$ cat config.mk
export PLATFORM = ihp-sg13g2
export DESIGN_NAME = fetch_stage_flat
export DESIGN_NICKNAME = d
export VERILOG_FILES = /design/src/rtl/fetch_if.sv /design/src/rtl/fetch_stage.sv /design/src/flat_wrapper.sv
export SDC_FILE = /design/constraint.sdc
export NUM_CORES = 1
export LEC_CHECK = 0
export ABC_AREA = 0
export BUFFER_PORTS_ARGS = -buffer_cell sg13g2_buf_1
export CAP_MARGIN = 30
export CORE_ASPECT_RATIO = 0.8
export CORE_MARGIN = 35
export CORE_UTILIZATION = 35
export CTS_CLUSTER_DIAMETER = 200
export CTS_CLUSTER_SIZE = 5
export DETAILED_ROUTE_END_ITERATION = 6
export PLACE_DENSITY = 0.67
export SYNTH_ARGS = -nofsm -noshare
export SYNTH_HDL_FRONTEND = slang
export SYNTH_SLANG_ARGS = --single-unit
$ cat constraint.sdc
create_clock -name clock -period 2.5 [get_ports clock]
set_input_delay 0.75 -clock clock [delete_from_list [all_inputs] [get_ports clock]]
set_output_delay 0.75 -clock clock [all_outputs]
set_load 0.01 [all_outputs]
$ cat src/rtl/fetch_if.sv
// Signal bundle between the IF stage (master) and its surroundings: hazard
// controls, redirect targets, instruction-memory handshake and the IF/ID outputs.
interface fetch_if;
    logic        pcWrite;
    logic        jumpStall;
    logic        ifIdFlush;
    logic        branchTaken;
    logic [31:0] branchTarget;
    logic        jumpTaken;
    logic [31:0] jumpTarget;
    logic [31:0] imemAddr;
    logic        imemReq;
    logic [31:0] imemData;
    logic        imemReady;
    logic [31:0] instrOut;
    logic [31:0] pcOut;
    logic [31:0] pcPlus4Out;
    logic        validOut;
    logic [1:0]  dbgState;

    // Handshake: a fetch completes on a rising edge where imemReq=1 and
    // imemReady=1; while imemReady=0 the stage keeps imemReq and imemAddr stable.
    modport master (
        input  pcWrite, jumpStall, ifIdFlush, branchTaken, branchTarget,
               jumpTaken, jumpTarget, imemData, imemReady,
        output imemAddr, imemReq, instrOut, pcOut, pcPlus4Out, validOut, dbgState
    );

    modport slave (
        output pcWrite, jumpStall, ifIdFlush, branchTaken, branchTarget,
               jumpTaken, jumpTarget, imemData, imemReady,
        input  imemAddr, imemReq, instrOut, pcOut, pcPlus4Out, validOut, dbgState
    );
endinterface

$ cat src/rtl/fetch_stage.sv
// MIPS32 IF stage: owns the PC, runs the instruction-memory request handshake
// and the IF/ID pipeline register, honouring stalls, flushes and redirects.
module fetch_stage #(
    parameter logic [31:0] RESET_PC  = 32'h0000_0000,
    parameter logic [31:0] NOP_INSTR = 32'h0000_0000
) (
    input  logic   clock,
    input  logic   reset,
    fetch_if.master bus
);
    typedef enum logic [1:0] {
        S_BOOT  = 2'd0,
        S_FETCH = 2'd1,
        S_WAIT  = 2'd2
    } state_t;

    state_t      r_state, w_state_nxt;
    logic [31:0] r_pc, w_pc_nxt;
    logic        r_pend_valid, w_pend_valid_nxt;
    logic [31:0] r_pend_target, w_pend_target_nxt;
    logic [31:0] r_instr, r_pc_out, r_pc_plus4;
    logic        r_valid;

    logic        w_req;
    logic        w_done;
    logic        w_redirect;
    logic [31:0] w_target;
    logic [31:0] w_pc_plus4;

    assign w_req      = (r_state != S_BOOT);
    assign w_done     = w_req && bus.imemReady;
    assign w_redirect = bus.branchTaken || bus.jumpTaken;
    assign w_target   = bus.branchTaken ? bus.branchTarget : bus.jumpTarget;
    assign w_pc_plus4 = r_pc + 32'd4;

    always_ff @(posedge clock or negedge reset) begin
        if (!reset) begin
            r_state       <= S_BOOT;
            r_pc          <= RESET_PC;
            r_pend_valid  <= 1'b0;
            r_pend_target <= 32'h0;
        end else begin
            r_state       <= w_state_nxt;
            r_pc          <= w_pc_nxt;
            r_pend_valid  <= w_pend_valid_nxt;
            r_pend_target <= w_pend_target_nxt;
        end
    end

    always_comb begin
        w_state_nxt       = r_state;
        w_pc_nxt          = r_pc;
        w_pend_valid_nxt  = r_pend_valid;
        w_pend_target_nxt = r_pend_target;
        case (r_state)
            S_BOOT:  w_state_nxt = S_FETCH;
            default: w_state_nxt = bus.imemReady ? S_FETCH : S_WAIT;
        endcase
        // An in-flight WAIT request must keep its address, so the target is parked.
        if (w_redirect && (r_state == S_WAIT) && !w_done) begin
            w_pend_valid_nxt  = 1'b1;
            w_pend_target_nxt = w_target;
        end else if (w_redirect) begin
            w_pc_nxt         = w_target;
            w_pend_valid_nxt = 1'b0;
        end else if (r_pend_valid) begin
            if (w_done) begin
                w_pc_nxt         = r_pend_target;
                w_pend_valid_nxt = 1'b0;
            end
        end else if (w_done && bus.pcWrite && !bus.jumpStall) begin
            w_pc_nxt = w_pc_plus4;
        end
    end

    always_ff @(posedge clock or negedge reset) begin
        if (!reset) begin
            r_instr    <= NOP_INSTR;
            r_pc_out   <= 32'h0;
            r_pc_plus4 <= 32'h0;
            r_valid    <= 1'b0;
        end else if (bus.ifIdFlush || w_redirect) begin
            r_instr    <= NOP_INSTR;
            r_pc_out   <= 32'h0;
            r_pc_plus4 <= 32'h0;
            r_valid    <= 1'b0;
        end else if (!bus.pcWrite) begin
            r_instr    <= r_instr;
            r_pc_out   <= r_pc_out;
            r_pc_plus4 <= r_pc_plus4;
            r_valid    <= r_valid;
        end else if (w_done && !bus.jumpStall && !r_pend_valid) begin
            r_instr    <= bus.imemData;
            r_pc_out   <= r_pc;
            r_pc_plus4 <= w_pc_plus4;
            r_valid    <= 1'b1;
        end else begin
            r_instr    <= NOP_INSTR;
            r_pc_out   <= 32'h0;
            r_pc_plus4 <= 32'h0;
            r_valid    <= 1'b0;
        end
    end

    assign bus.imemAddr   = r_pc;
    assign bus.imemReq    = w_req;
    assign bus.instrOut   = r_instr;
    assign bus.pcOut      = r_pc_out;
    assign bus.pcPlus4Out = r_pc_plus4;
    assign bus.validOut   = r_valid;
    assign bus.dbgState   = r_state;
endmodule

$ cat src/flat_wrapper.sv
// flat-port wrapper written by rule: the top's interface ports become plain ports
module fetch_stage_flat 
#(
    parameter logic [31:0] RESET_PC  = 32'h0000_0000,
    parameter logic [31:0] NOP_INSTR = 32'h0000_0000
)
  (clock, reset, bus_pcWrite, bus_jumpStall, bus_ifIdFlush, bus_branchTaken, bus_branchTarget, bus_jumpTaken, bus_jumpTarget, bus_imemData, bus_imemReady, bus_imemAddr, bus_imemReq, bus_instrOut, bus_pcOut, bus_pcPlus4Out, bus_validOut, bus_dbgState);
  fetch_if bus_i ();
  input  logic clock;
  input  logic reset;
  input wire logic [$bits(bus_i.pcWrite)-1:0] bus_pcWrite;
  input wire logic [$bits(bus_i.jumpStall)-1:0] bus_jumpStall;
  input wire logic [$bits(bus_i.ifIdFlush)-1:0] bus_ifIdFlush;
  input wire logic [$bits(bus_i.branchTaken)-1:0] bus_branchTaken;
  input wire logic [$bits(bus_i.branchTarget)-1:0] bus_branchTarget;
  input wire logic [$bits(bus_i.jumpTaken)-1:0] bus_jumpTaken;
  input wire logic [$bits(bus_i.jumpTarget)-1:0] bus_jumpTarget;
  input wire logic [$bits(bus_i.imemData)-1:0] bus_imemData;
  input wire logic [$bits(bus_i.imemReady)-1:0] bus_imemReady;
  output wire logic [$bits(bus_i.imemAddr)-1:0] bus_imemAddr;
  output wire logic [$bits(bus_i.imemReq)-1:0] bus_imemReq;
  output wire logic [$bits(bus_i.instrOut)-1:0] bus_instrOut;
  output wire logic [$bits(bus_i.pcOut)-1:0] bus_pcOut;
  output wire logic [$bits(bus_i.pcPlus4Out)-1:0] bus_pcPlus4Out;
  output wire logic [$bits(bus_i.validOut)-1:0] bus_validOut;
  output wire logic [$bits(bus_i.dbgState)-1:0] bus_dbgState;
  assign bus_i.pcWrite = bus_pcWrite;
  assign bus_i.jumpStall = bus_jumpStall;
  assign bus_i.ifIdFlush = bus_ifIdFlush;
  assign bus_i.branchTaken = bus_branchTaken;
  assign bus_i.branchTarget = bus_branchTarget;
  assign bus_i.jumpTaken = bus_jumpTaken;
  assign bus_i.jumpTarget = bus_jumpTarget;
  assign bus_i.imemData = bus_imemData;
  assign bus_i.imemReady = bus_imemReady;
  assign bus_imemAddr = bus_i.imemAddr;
  assign bus_imemReq = bus_i.imemReq;
  assign bus_instrOut = bus_i.instrOut;
  assign bus_pcOut = bus_i.pcOut;
  assign bus_pcPlus4Out = bus_i.pcPlus4Out;
  assign bus_validOut = bus_i.validOut;
  assign bus_dbgState = bus_i.dbgState;
  fetch_stage #(.RESET_PC(RESET_PC), .NOP_INSTR(NOP_INSTR)) u_core (.clock(clock), .reset(reset), .bus(bus_i));
endmodule
==> summary.md, run 1 <==
| Metric | Value |
|---|---|
| HPWL Detailed | 36600 um |
| Clk pin slew, worst setup/hold paths | 0.03 ns |
| CTS tree | done |
| Pre-CTS setup slack | 0.191 ns |
| Max-fanout violation count | 1 |
| RSZ-0062 raised after global routing | false |
| Tot GR Track Use | 0.0733 |
| Crit Path Category | primary input to flip-flop |
| Antenna Nets Post-Route | 0 |
| CTS Hold Bufs | 0 |
| Port bufs | 235 |
| Setup crit start kind | primary input |
| Critical path endpoint category | flip-flop |
| Resize count post-CTS | 0 |
| Layout area overhead | 23.0% |
| Setup repair bufs after CTS | 0 |
| Tcrit/Tclk final | 0.773 |
| Peak supply drop | 4.50 mV |
| DR vias | 7532 |
| Die width | 301 um |
| Final Max Slew Viols | 0 |
| Critical path peak fanout | 8 |
| Nets@finish | 1346 |
| Die H | 255 um |
| Yosys warns | 1 |
| Mux share of post-synthesis cell area | 0.0109 |
| First-pass DRT Iterations | 4 |
| Vias in the first global route | 7921 |
| Synth Instances | 906 |
| Simple-Gate Fraction of Synth Area | 0.156 |
| Library cells used by synthesis | 32 |
| Placer Congestion | 0.581 |
| H-tree depth | 5 |
| Compound-gate portion of the synthesized area | 0.179 |
| Data required, critical path | 2.76 ns |
| Starting Density | 0.357 |
| # diodes | 0 |
| Fmax achieved | 517 MHz |
| Largest net degree at the start of global routing | 17 |
| Maximum Capacitance Violations | 0 |
| Multi-input combinational cell area | 5570 um2 |
| Vias per inst | 6.06 |
| Final hold violation count | 0 |
| Main combinational cell family by area after synthesis | compound AO/OA/AOI/OAI gates |
| Total CTS buffers | 49 |
| Synthesized cell area | 14900 um2 |
| Mapped Avg Cell Area | 16.5 um2 |
| Slew @ Worst Pin | 0.451 ns |
| Core box area | 41800 um2 |
| Worst skew pair latency | 0.37 ns |
| PwrDens | 395 nW/um2 |
| Die area | 76600 um2 |
| CTS sink count | 162 |
| Drt drc | 0 |
| Root buffer cell | buf_8 |
| Layout cell share with drive strength beyond 1 | 0.0572 |
| Setup TNS | 0 ns |
| First-pass GRT wire length | 62600 um |
| Metal3 wire length | 21700 um |
| Register area | 7940 um2 |
| Post-route setup slack | 0.567 ns |
| Post-synthesis xor/xnor area fraction | 0.0263 |
| WL Metal2 | 21300 um |
| Clock Path Buffers | 3 |
| Share of the yosys chip area belonging to registers | 0.532 |
| Routed wl Metal4 | 633 um |
| Tap cells | 0 |
| Number of synthesized register bits | 162 |
| Final setup fails | 0 |
| Fin crit period | 1.93 ns |
| Violated checks | fanout limit |
| Max_slew headroom | 0.820 |
| Cell row count | 48 |
| Total gr overflow | 0 |
| Pleak | 1560 nW |
| Fin Hold WS | 0.280 ns |
| # IOs | 236 |
| Fill cells | 2568 |
| Clock skew | 0.0110 ns |
| WL final | 43700 um |
| Syn Nets | 1010 |
| Hold Path Class | flip-flop to flip-flop |
| Initial antenna violation count | 0 |
| Status | complete, but fails checks |
| Crit path DAT | 2.19 ns |
| 1st-iter DRT viols | 383 |
| Routed WL per cell | 35.2 um |
-- kinds of logic after synthesis --
group                  Yosys count
flip-flops                     162
multiplexers                     9
buffers and inverters          180
AND/OR/NAND/NOR                264
XOR/XNOR                        27
AO/OA/AOI/OAI                  264
-- metrics by stage --
step                      cell area [um2]  power [W]  utilization  std cells
after global routing                18400    0.00748        0.439       1242
after global placement              16800    0.00449        0.403       1191
after CTS                           18400    0.00728        0.439       1242
final                               18400    0.00726        0.439       1242
after detailed placement            16800    0.00451        0.403       1191
after floorplan                     14900    0.00426            -        906
-- state kept, by name (all words and copies together), names as in the netlist --
signal / cells
u_core.bus.instrOut: 32
u_core.r_pend_valid: 1
u_core.bus.imemAddr: 32
u_core.bus.dbgState: 2
u_core.bus.pcPlus4Out: 32
u_core.r_pend_target: 32
u_core.bus.validOut: 1
u_core.bus.pcOut: 30
-- Yosys cell counts, drive strengths merged --
cell type	instances	area, um2
a22oi	105	1140
nor2b	18	163
a221oi	16	232
nor3	9	96.2
nor4	6	87.1
and3	4	50.8
nand3	24	218
nand2	89	646
inv	84	457
or3	4	50.8
nor2	42	308
or2	4	36.3
or4	7	102
xor2	10	145
a21oi	32	290
mux2	9	163
xnor2	17	247
a21o	2	25.4
and2	22	200
o21ai	109	989
dfrbpq	162	7940
and4	5	72.6
buf	96	958
nand4	16	174
nand2b	14	127
-- critical path: stages --
cell and delay, ns:
buf_1 0.13, buf_1 0.15, or3_1 0.17, or3_1 0.19
nor2_1 0.23, buf_1 0.22, buf_1 0.20, a22oi_1 0.10
inv_1 0.05
-- cell type report --
type	instances	area share
Sequential cell	162	0.432
Clock buffer	49	0.0819
Multi-Input combinational cell	564	0.303
Clock inverter	2	0.000593
Inverter	84	0.0249
Timing Repair Buffer	381	0.157
-- layer usage --
layer	part of all wire	global-route usage
Metal4	0.014	0.000770
Metal5	0	0
Metal2	0.49	0.165
Metal3	0.50	0.130
-- power by group --
| group | total (W) | switching, W | internal (W) |
|---|---|---|---|
| clock | 0.00278 | 0.000881 | 0.00190 |
| combinational | 0.000582 | 0.000361 | 0.000221 |
| sequential | 0.00390 | 0.000119 | 0.00378 |
| total | 0.00726 | 0.00136 | 0.00590 |
-- layout by cell type, fill, tap and decap left out, types with 5 or more instances in the layout --
cell type and n:
nand3_1 24, xor2_1 10, inv_1 86, buf_1 364, buf_16 16, a21oi_1 32, nand2b_1 14, nor3_1 7
buf_2 10, o21ai_1 109, a221oi_1 16, nand4_1 16, nor2_1 41, and2_1 22, a22oi_1 105, nor2b_1 18
and4_1 5, dfrbpq_1 162, mux2_1 9, nand2_1 89, buf_8 38, xnor2_1 17, or4_1 7
-- final timing paths --
| path | start | to | slack [ns] | cells past startpoint |
|---|---|---|---|---|
| max in group asynchronous | reset | u_core.bus.pcOut[9] | 1.17 | 4 |
| setup / recovery | bus_jumpTaken | u_core.bus.instrOut[17] | 0.57 | 9 |
| hold reg to reg | u_core.r_pend_target[19] | u_core.r_pend_target[19] | 0.28 | 2 |
| setup reg to reg | u_core.bus.imemAddr[4] | u_core.bus.pcPlus4Out[19] | 0.63 | 6 |
| hold / removal | u_core.r_pend_target[19] | u_core.r_pend_target[19] | 0.28 | 2 |
| min in group asynchronous | reset | u_core.bus.instrOut[31] | 0.80 | 1 |
Note: power is estimated with default switching activity, not from simulation.
==> run 2: changes to the inputs <==
Clock period 2.5 ns to 2 ns, I/O delays scaled along.
==> run 2 against run 1 <==
The run still ends with fanout limit unresolved; die area is the same; flip-flop and latch count is the same; total power grew 25%; sequential power grew 25%; non-clock buffer count grew 6; final area grew 0.65%; via count grew 2.0%; cell count grew 0.48%; wire length grew 0.25%; global-route usage is essentially flat; register-to-register slack lost 0.29 ns; first-iteration DRC count shrank 9.1%; critical endpoint is now u_core.bus.imemAddr[31]; largest power group unchanged.
==> summary.md, run 2 (synthesized netlist as in run 1, its figures left out) <==
| Metric | Value |
|---|---|
| Status | complete, but fails checks |
| Violated checks | fanout limit |
| Slew @ Worst Pin | 0.444 ns (-0.00688 ns) |
| Max-fanout violation count | 1 (unchanged) |
| Fin crit period | 1.66 ns |
| Starting Density | 0.357 (unchanged) |
| Placer Congestion | 0.574 (-1.2%) |
| Vias per inst | 6.16 (+1.5%) |
| Setup repair bufs after CTS | 0 (unchanged) |
| Post-route setup slack | 0.337 ns (-0.230 ns) |
| Antenna Nets Post-Route | 0 (unchanged) |
| Port bufs | 235 (unchanged) |
| Total gr overflow | 0 (unchanged) |
| Maximum Capacitance Violations | 0 (unchanged) |
| Die width | 301 um (unchanged) |
| CTS tree | done |
| Setup crit start kind | flip-flop |
| Peak supply drop | 6.31 mV (+40%) |
| Total CTS buffers | 49 (unchanged) |
| Multi-input combinational cell area | 5570 um2 (unchanged) |
| Switch share | 0.187 (-0.000598) |
| WHS Path Cells | 2 (unchanged) |
| Hold Path Class | flip-flop to flip-flop |
| Fill cells | 2579 (+0.43%) |
| P_int | 0.00738 W (+25%) |
| Worst skew pair latency | 0.39 ns (+0.02 ns) |
| Crit path DAT | 1.90 ns (-0.29 ns) |
| Tap cells | 0 (unchanged) |
| WL final | 43800 um (+0.25%) |
| CTS sink count | 162 (unchanged) |
| Clock Path Buffers | 3 (unchanged) |
| 1st-iter DRT viols | 348 (-9.1%) |
| Resize count post-CTS | 0 (unchanged) |
| Final hold violation count | 0 (unchanged) |
| HPWL Detailed | 36700 um (+0.21%) |
| Comb power frac | 0.080 (about the same) |
| RSZ-0062 raised after global routing | false |
| Switching power | 0.00170 W (+25%) |
| Root buffer cell | buf_8 |
| # diodes | 0 (unchanged) |
| Pre-CTS setup slack | 0.0638 ns (-0.128 ns) |
| Vias in the first global route | 8037 (+1.5%) |
| Final setup fails | 0 (unchanged) |
| Pleak | 1550 nW (-0.73%) |
| Clock skew | 0.0267 ns (+0.0157 ns) |
| Clk pwr share | 0.383 (about the same) |
| Tot GR Track Use | 0.0735 (+0.000172) |
| Data required, critical path | 2.24 ns (-0.52 ns) |
| Register area | 7940 um2 (unchanged) |
| Routed WL per cell | 35.1 um (-0.23%) |
| Most frequent cells in the layout | buf_1 (361), dfrbpq_1 (162), o21ai_1 (109) |
| First-pass DRT Iterations | 4 (unchanged) |
| Reg2Reg Depth | 5 (-1) |
| Largest net degree at the start of global routing | 17 (unchanged) |
| Max_slew headroom | 0.823 (+0.00275) |
| Layout cell share with drive strength beyond 1 | 0.0641 (+0.00694) |
| Crit Path Category | flip-flop to flip-flop |
| Nets@finish | 1352 (+0.45%) |
| PwrDens | 491 nW/um2 (+24%) |
| Fmax achieved | 601 MHz |
| Final Max Slew Viols | 0 (unchanged) |
| # IOs | 236 (unchanged) |
| Clk pin slew, worst setup/hold paths | 0.03 ns (about the same) |
| DR vias | 7683 (+2.0%) |
| Cell row count | 48 (unchanged) |
| CTS Hold Bufs | 0 (unchanged) |
| Die area | 76600 um2 (unchanged) |
| Commonest non-fill, non-tap cell in the layout | buf_1 |
| First-pass GRT wire length | 62800 um (+0.30%) |
| Layout area overhead | 23.8% |
| Setup TNS | 0 ns (unchanged) |
| Critical path peak fanout | 8 (unchanged) |
| Die H | 255 um (unchanged) |
| Initial antenna violation count | 0 (unchanged) |
| H-tree depth | 5 (unchanged) |
| Critical path endpoint category | flip-flop |
| Core box area | 41800 um2 (unchanged) |
| Tot Pwr | 0.00908 W (+25%) |
| Tcrit/Tclk final | 0.831 |
| Drt drc | 0 (unchanged) |
| Flop pwr share | 0.537 (about the same) |
-- run 2: layer usage --
| layer | track usage | wire [um] | vias to the layer above |
|---|---|---|---|
| Metal1 | - | - | 3942 |
| Metal4 | 0.00104 | 1000 | 0 |
| Metal2 | 0.163 | 21100 | 3585 |
| Metal3 | 0.132 | 21700 | 156 |
| Metal5 | 0 | 0 | - |
-- run 2: worst paths after layout --
path	end	slack (ns)	startpoint
worst max-delay path	u_core.bus.imemAddr[31]	0.34	u_core.bus.imemAddr[7]
worst min-delay path	u_core.r_pend_target[11]	0.28	u_core.r_pend_target[11]
worst max register to register	u_core.bus.imemAddr[31]	0.34	u_core.bus.imemAddr[7]
worst min register to register	u_core.r_pend_target[11]	0.28	u_core.r_pend_target[11]
max in group asynchronous	u_core.bus.instrOut[23]	0.88	reset
min in group asynchronous	u_core.r_pend_target[20]	0.74	reset
-- run 2: cell type report --
cell class / count / share of cell area
multi-input cells: 564 / 0.301
flip-flops and latches: 162 / 0.430
clock inverters: 2 / 0.000589
clock buffers: 49 / 0.0814
repair buffers: 387 / 0.162
inverters: 84 / 0.0247
-- run 2: metrics by stage --
step	utilization	std cells	cell area (um2)	hold WS [ns]
CTS	0.442	1248	18500	0.284
global placement	0.406	1196	17000	0.271
finish	0.442	1248	18500	0.282
global route	0.442	1248	18500	0.291
detailed placement	0.406	1197	17000	0.277
floorplan	-	906	14900	0.263
-- run 2: worst max-delay path, stage by stage (launching register included) --
cell and delay [ns]:
dfrbpq_1 0.31, nand3_1 0.31, nor4_2 0.35, nand4_1 0.29, mux2_1 0.21, nand3_1 0.07
-- run 2: power by group through the flow --
stage	clock (W)	sequential [W]	combinational, W
2_1_floorplan	0	0.00485	0.000469
3_5_place_dp	0	0.00491	0.000731
4_1_cts	0.00348	0.00488	0.000732
5_1_grt	0.00366	0.00490	0.000815
3_3_place_gp	0	0.00490	0.000712
6_report	0.00347	0.00488	0.000728
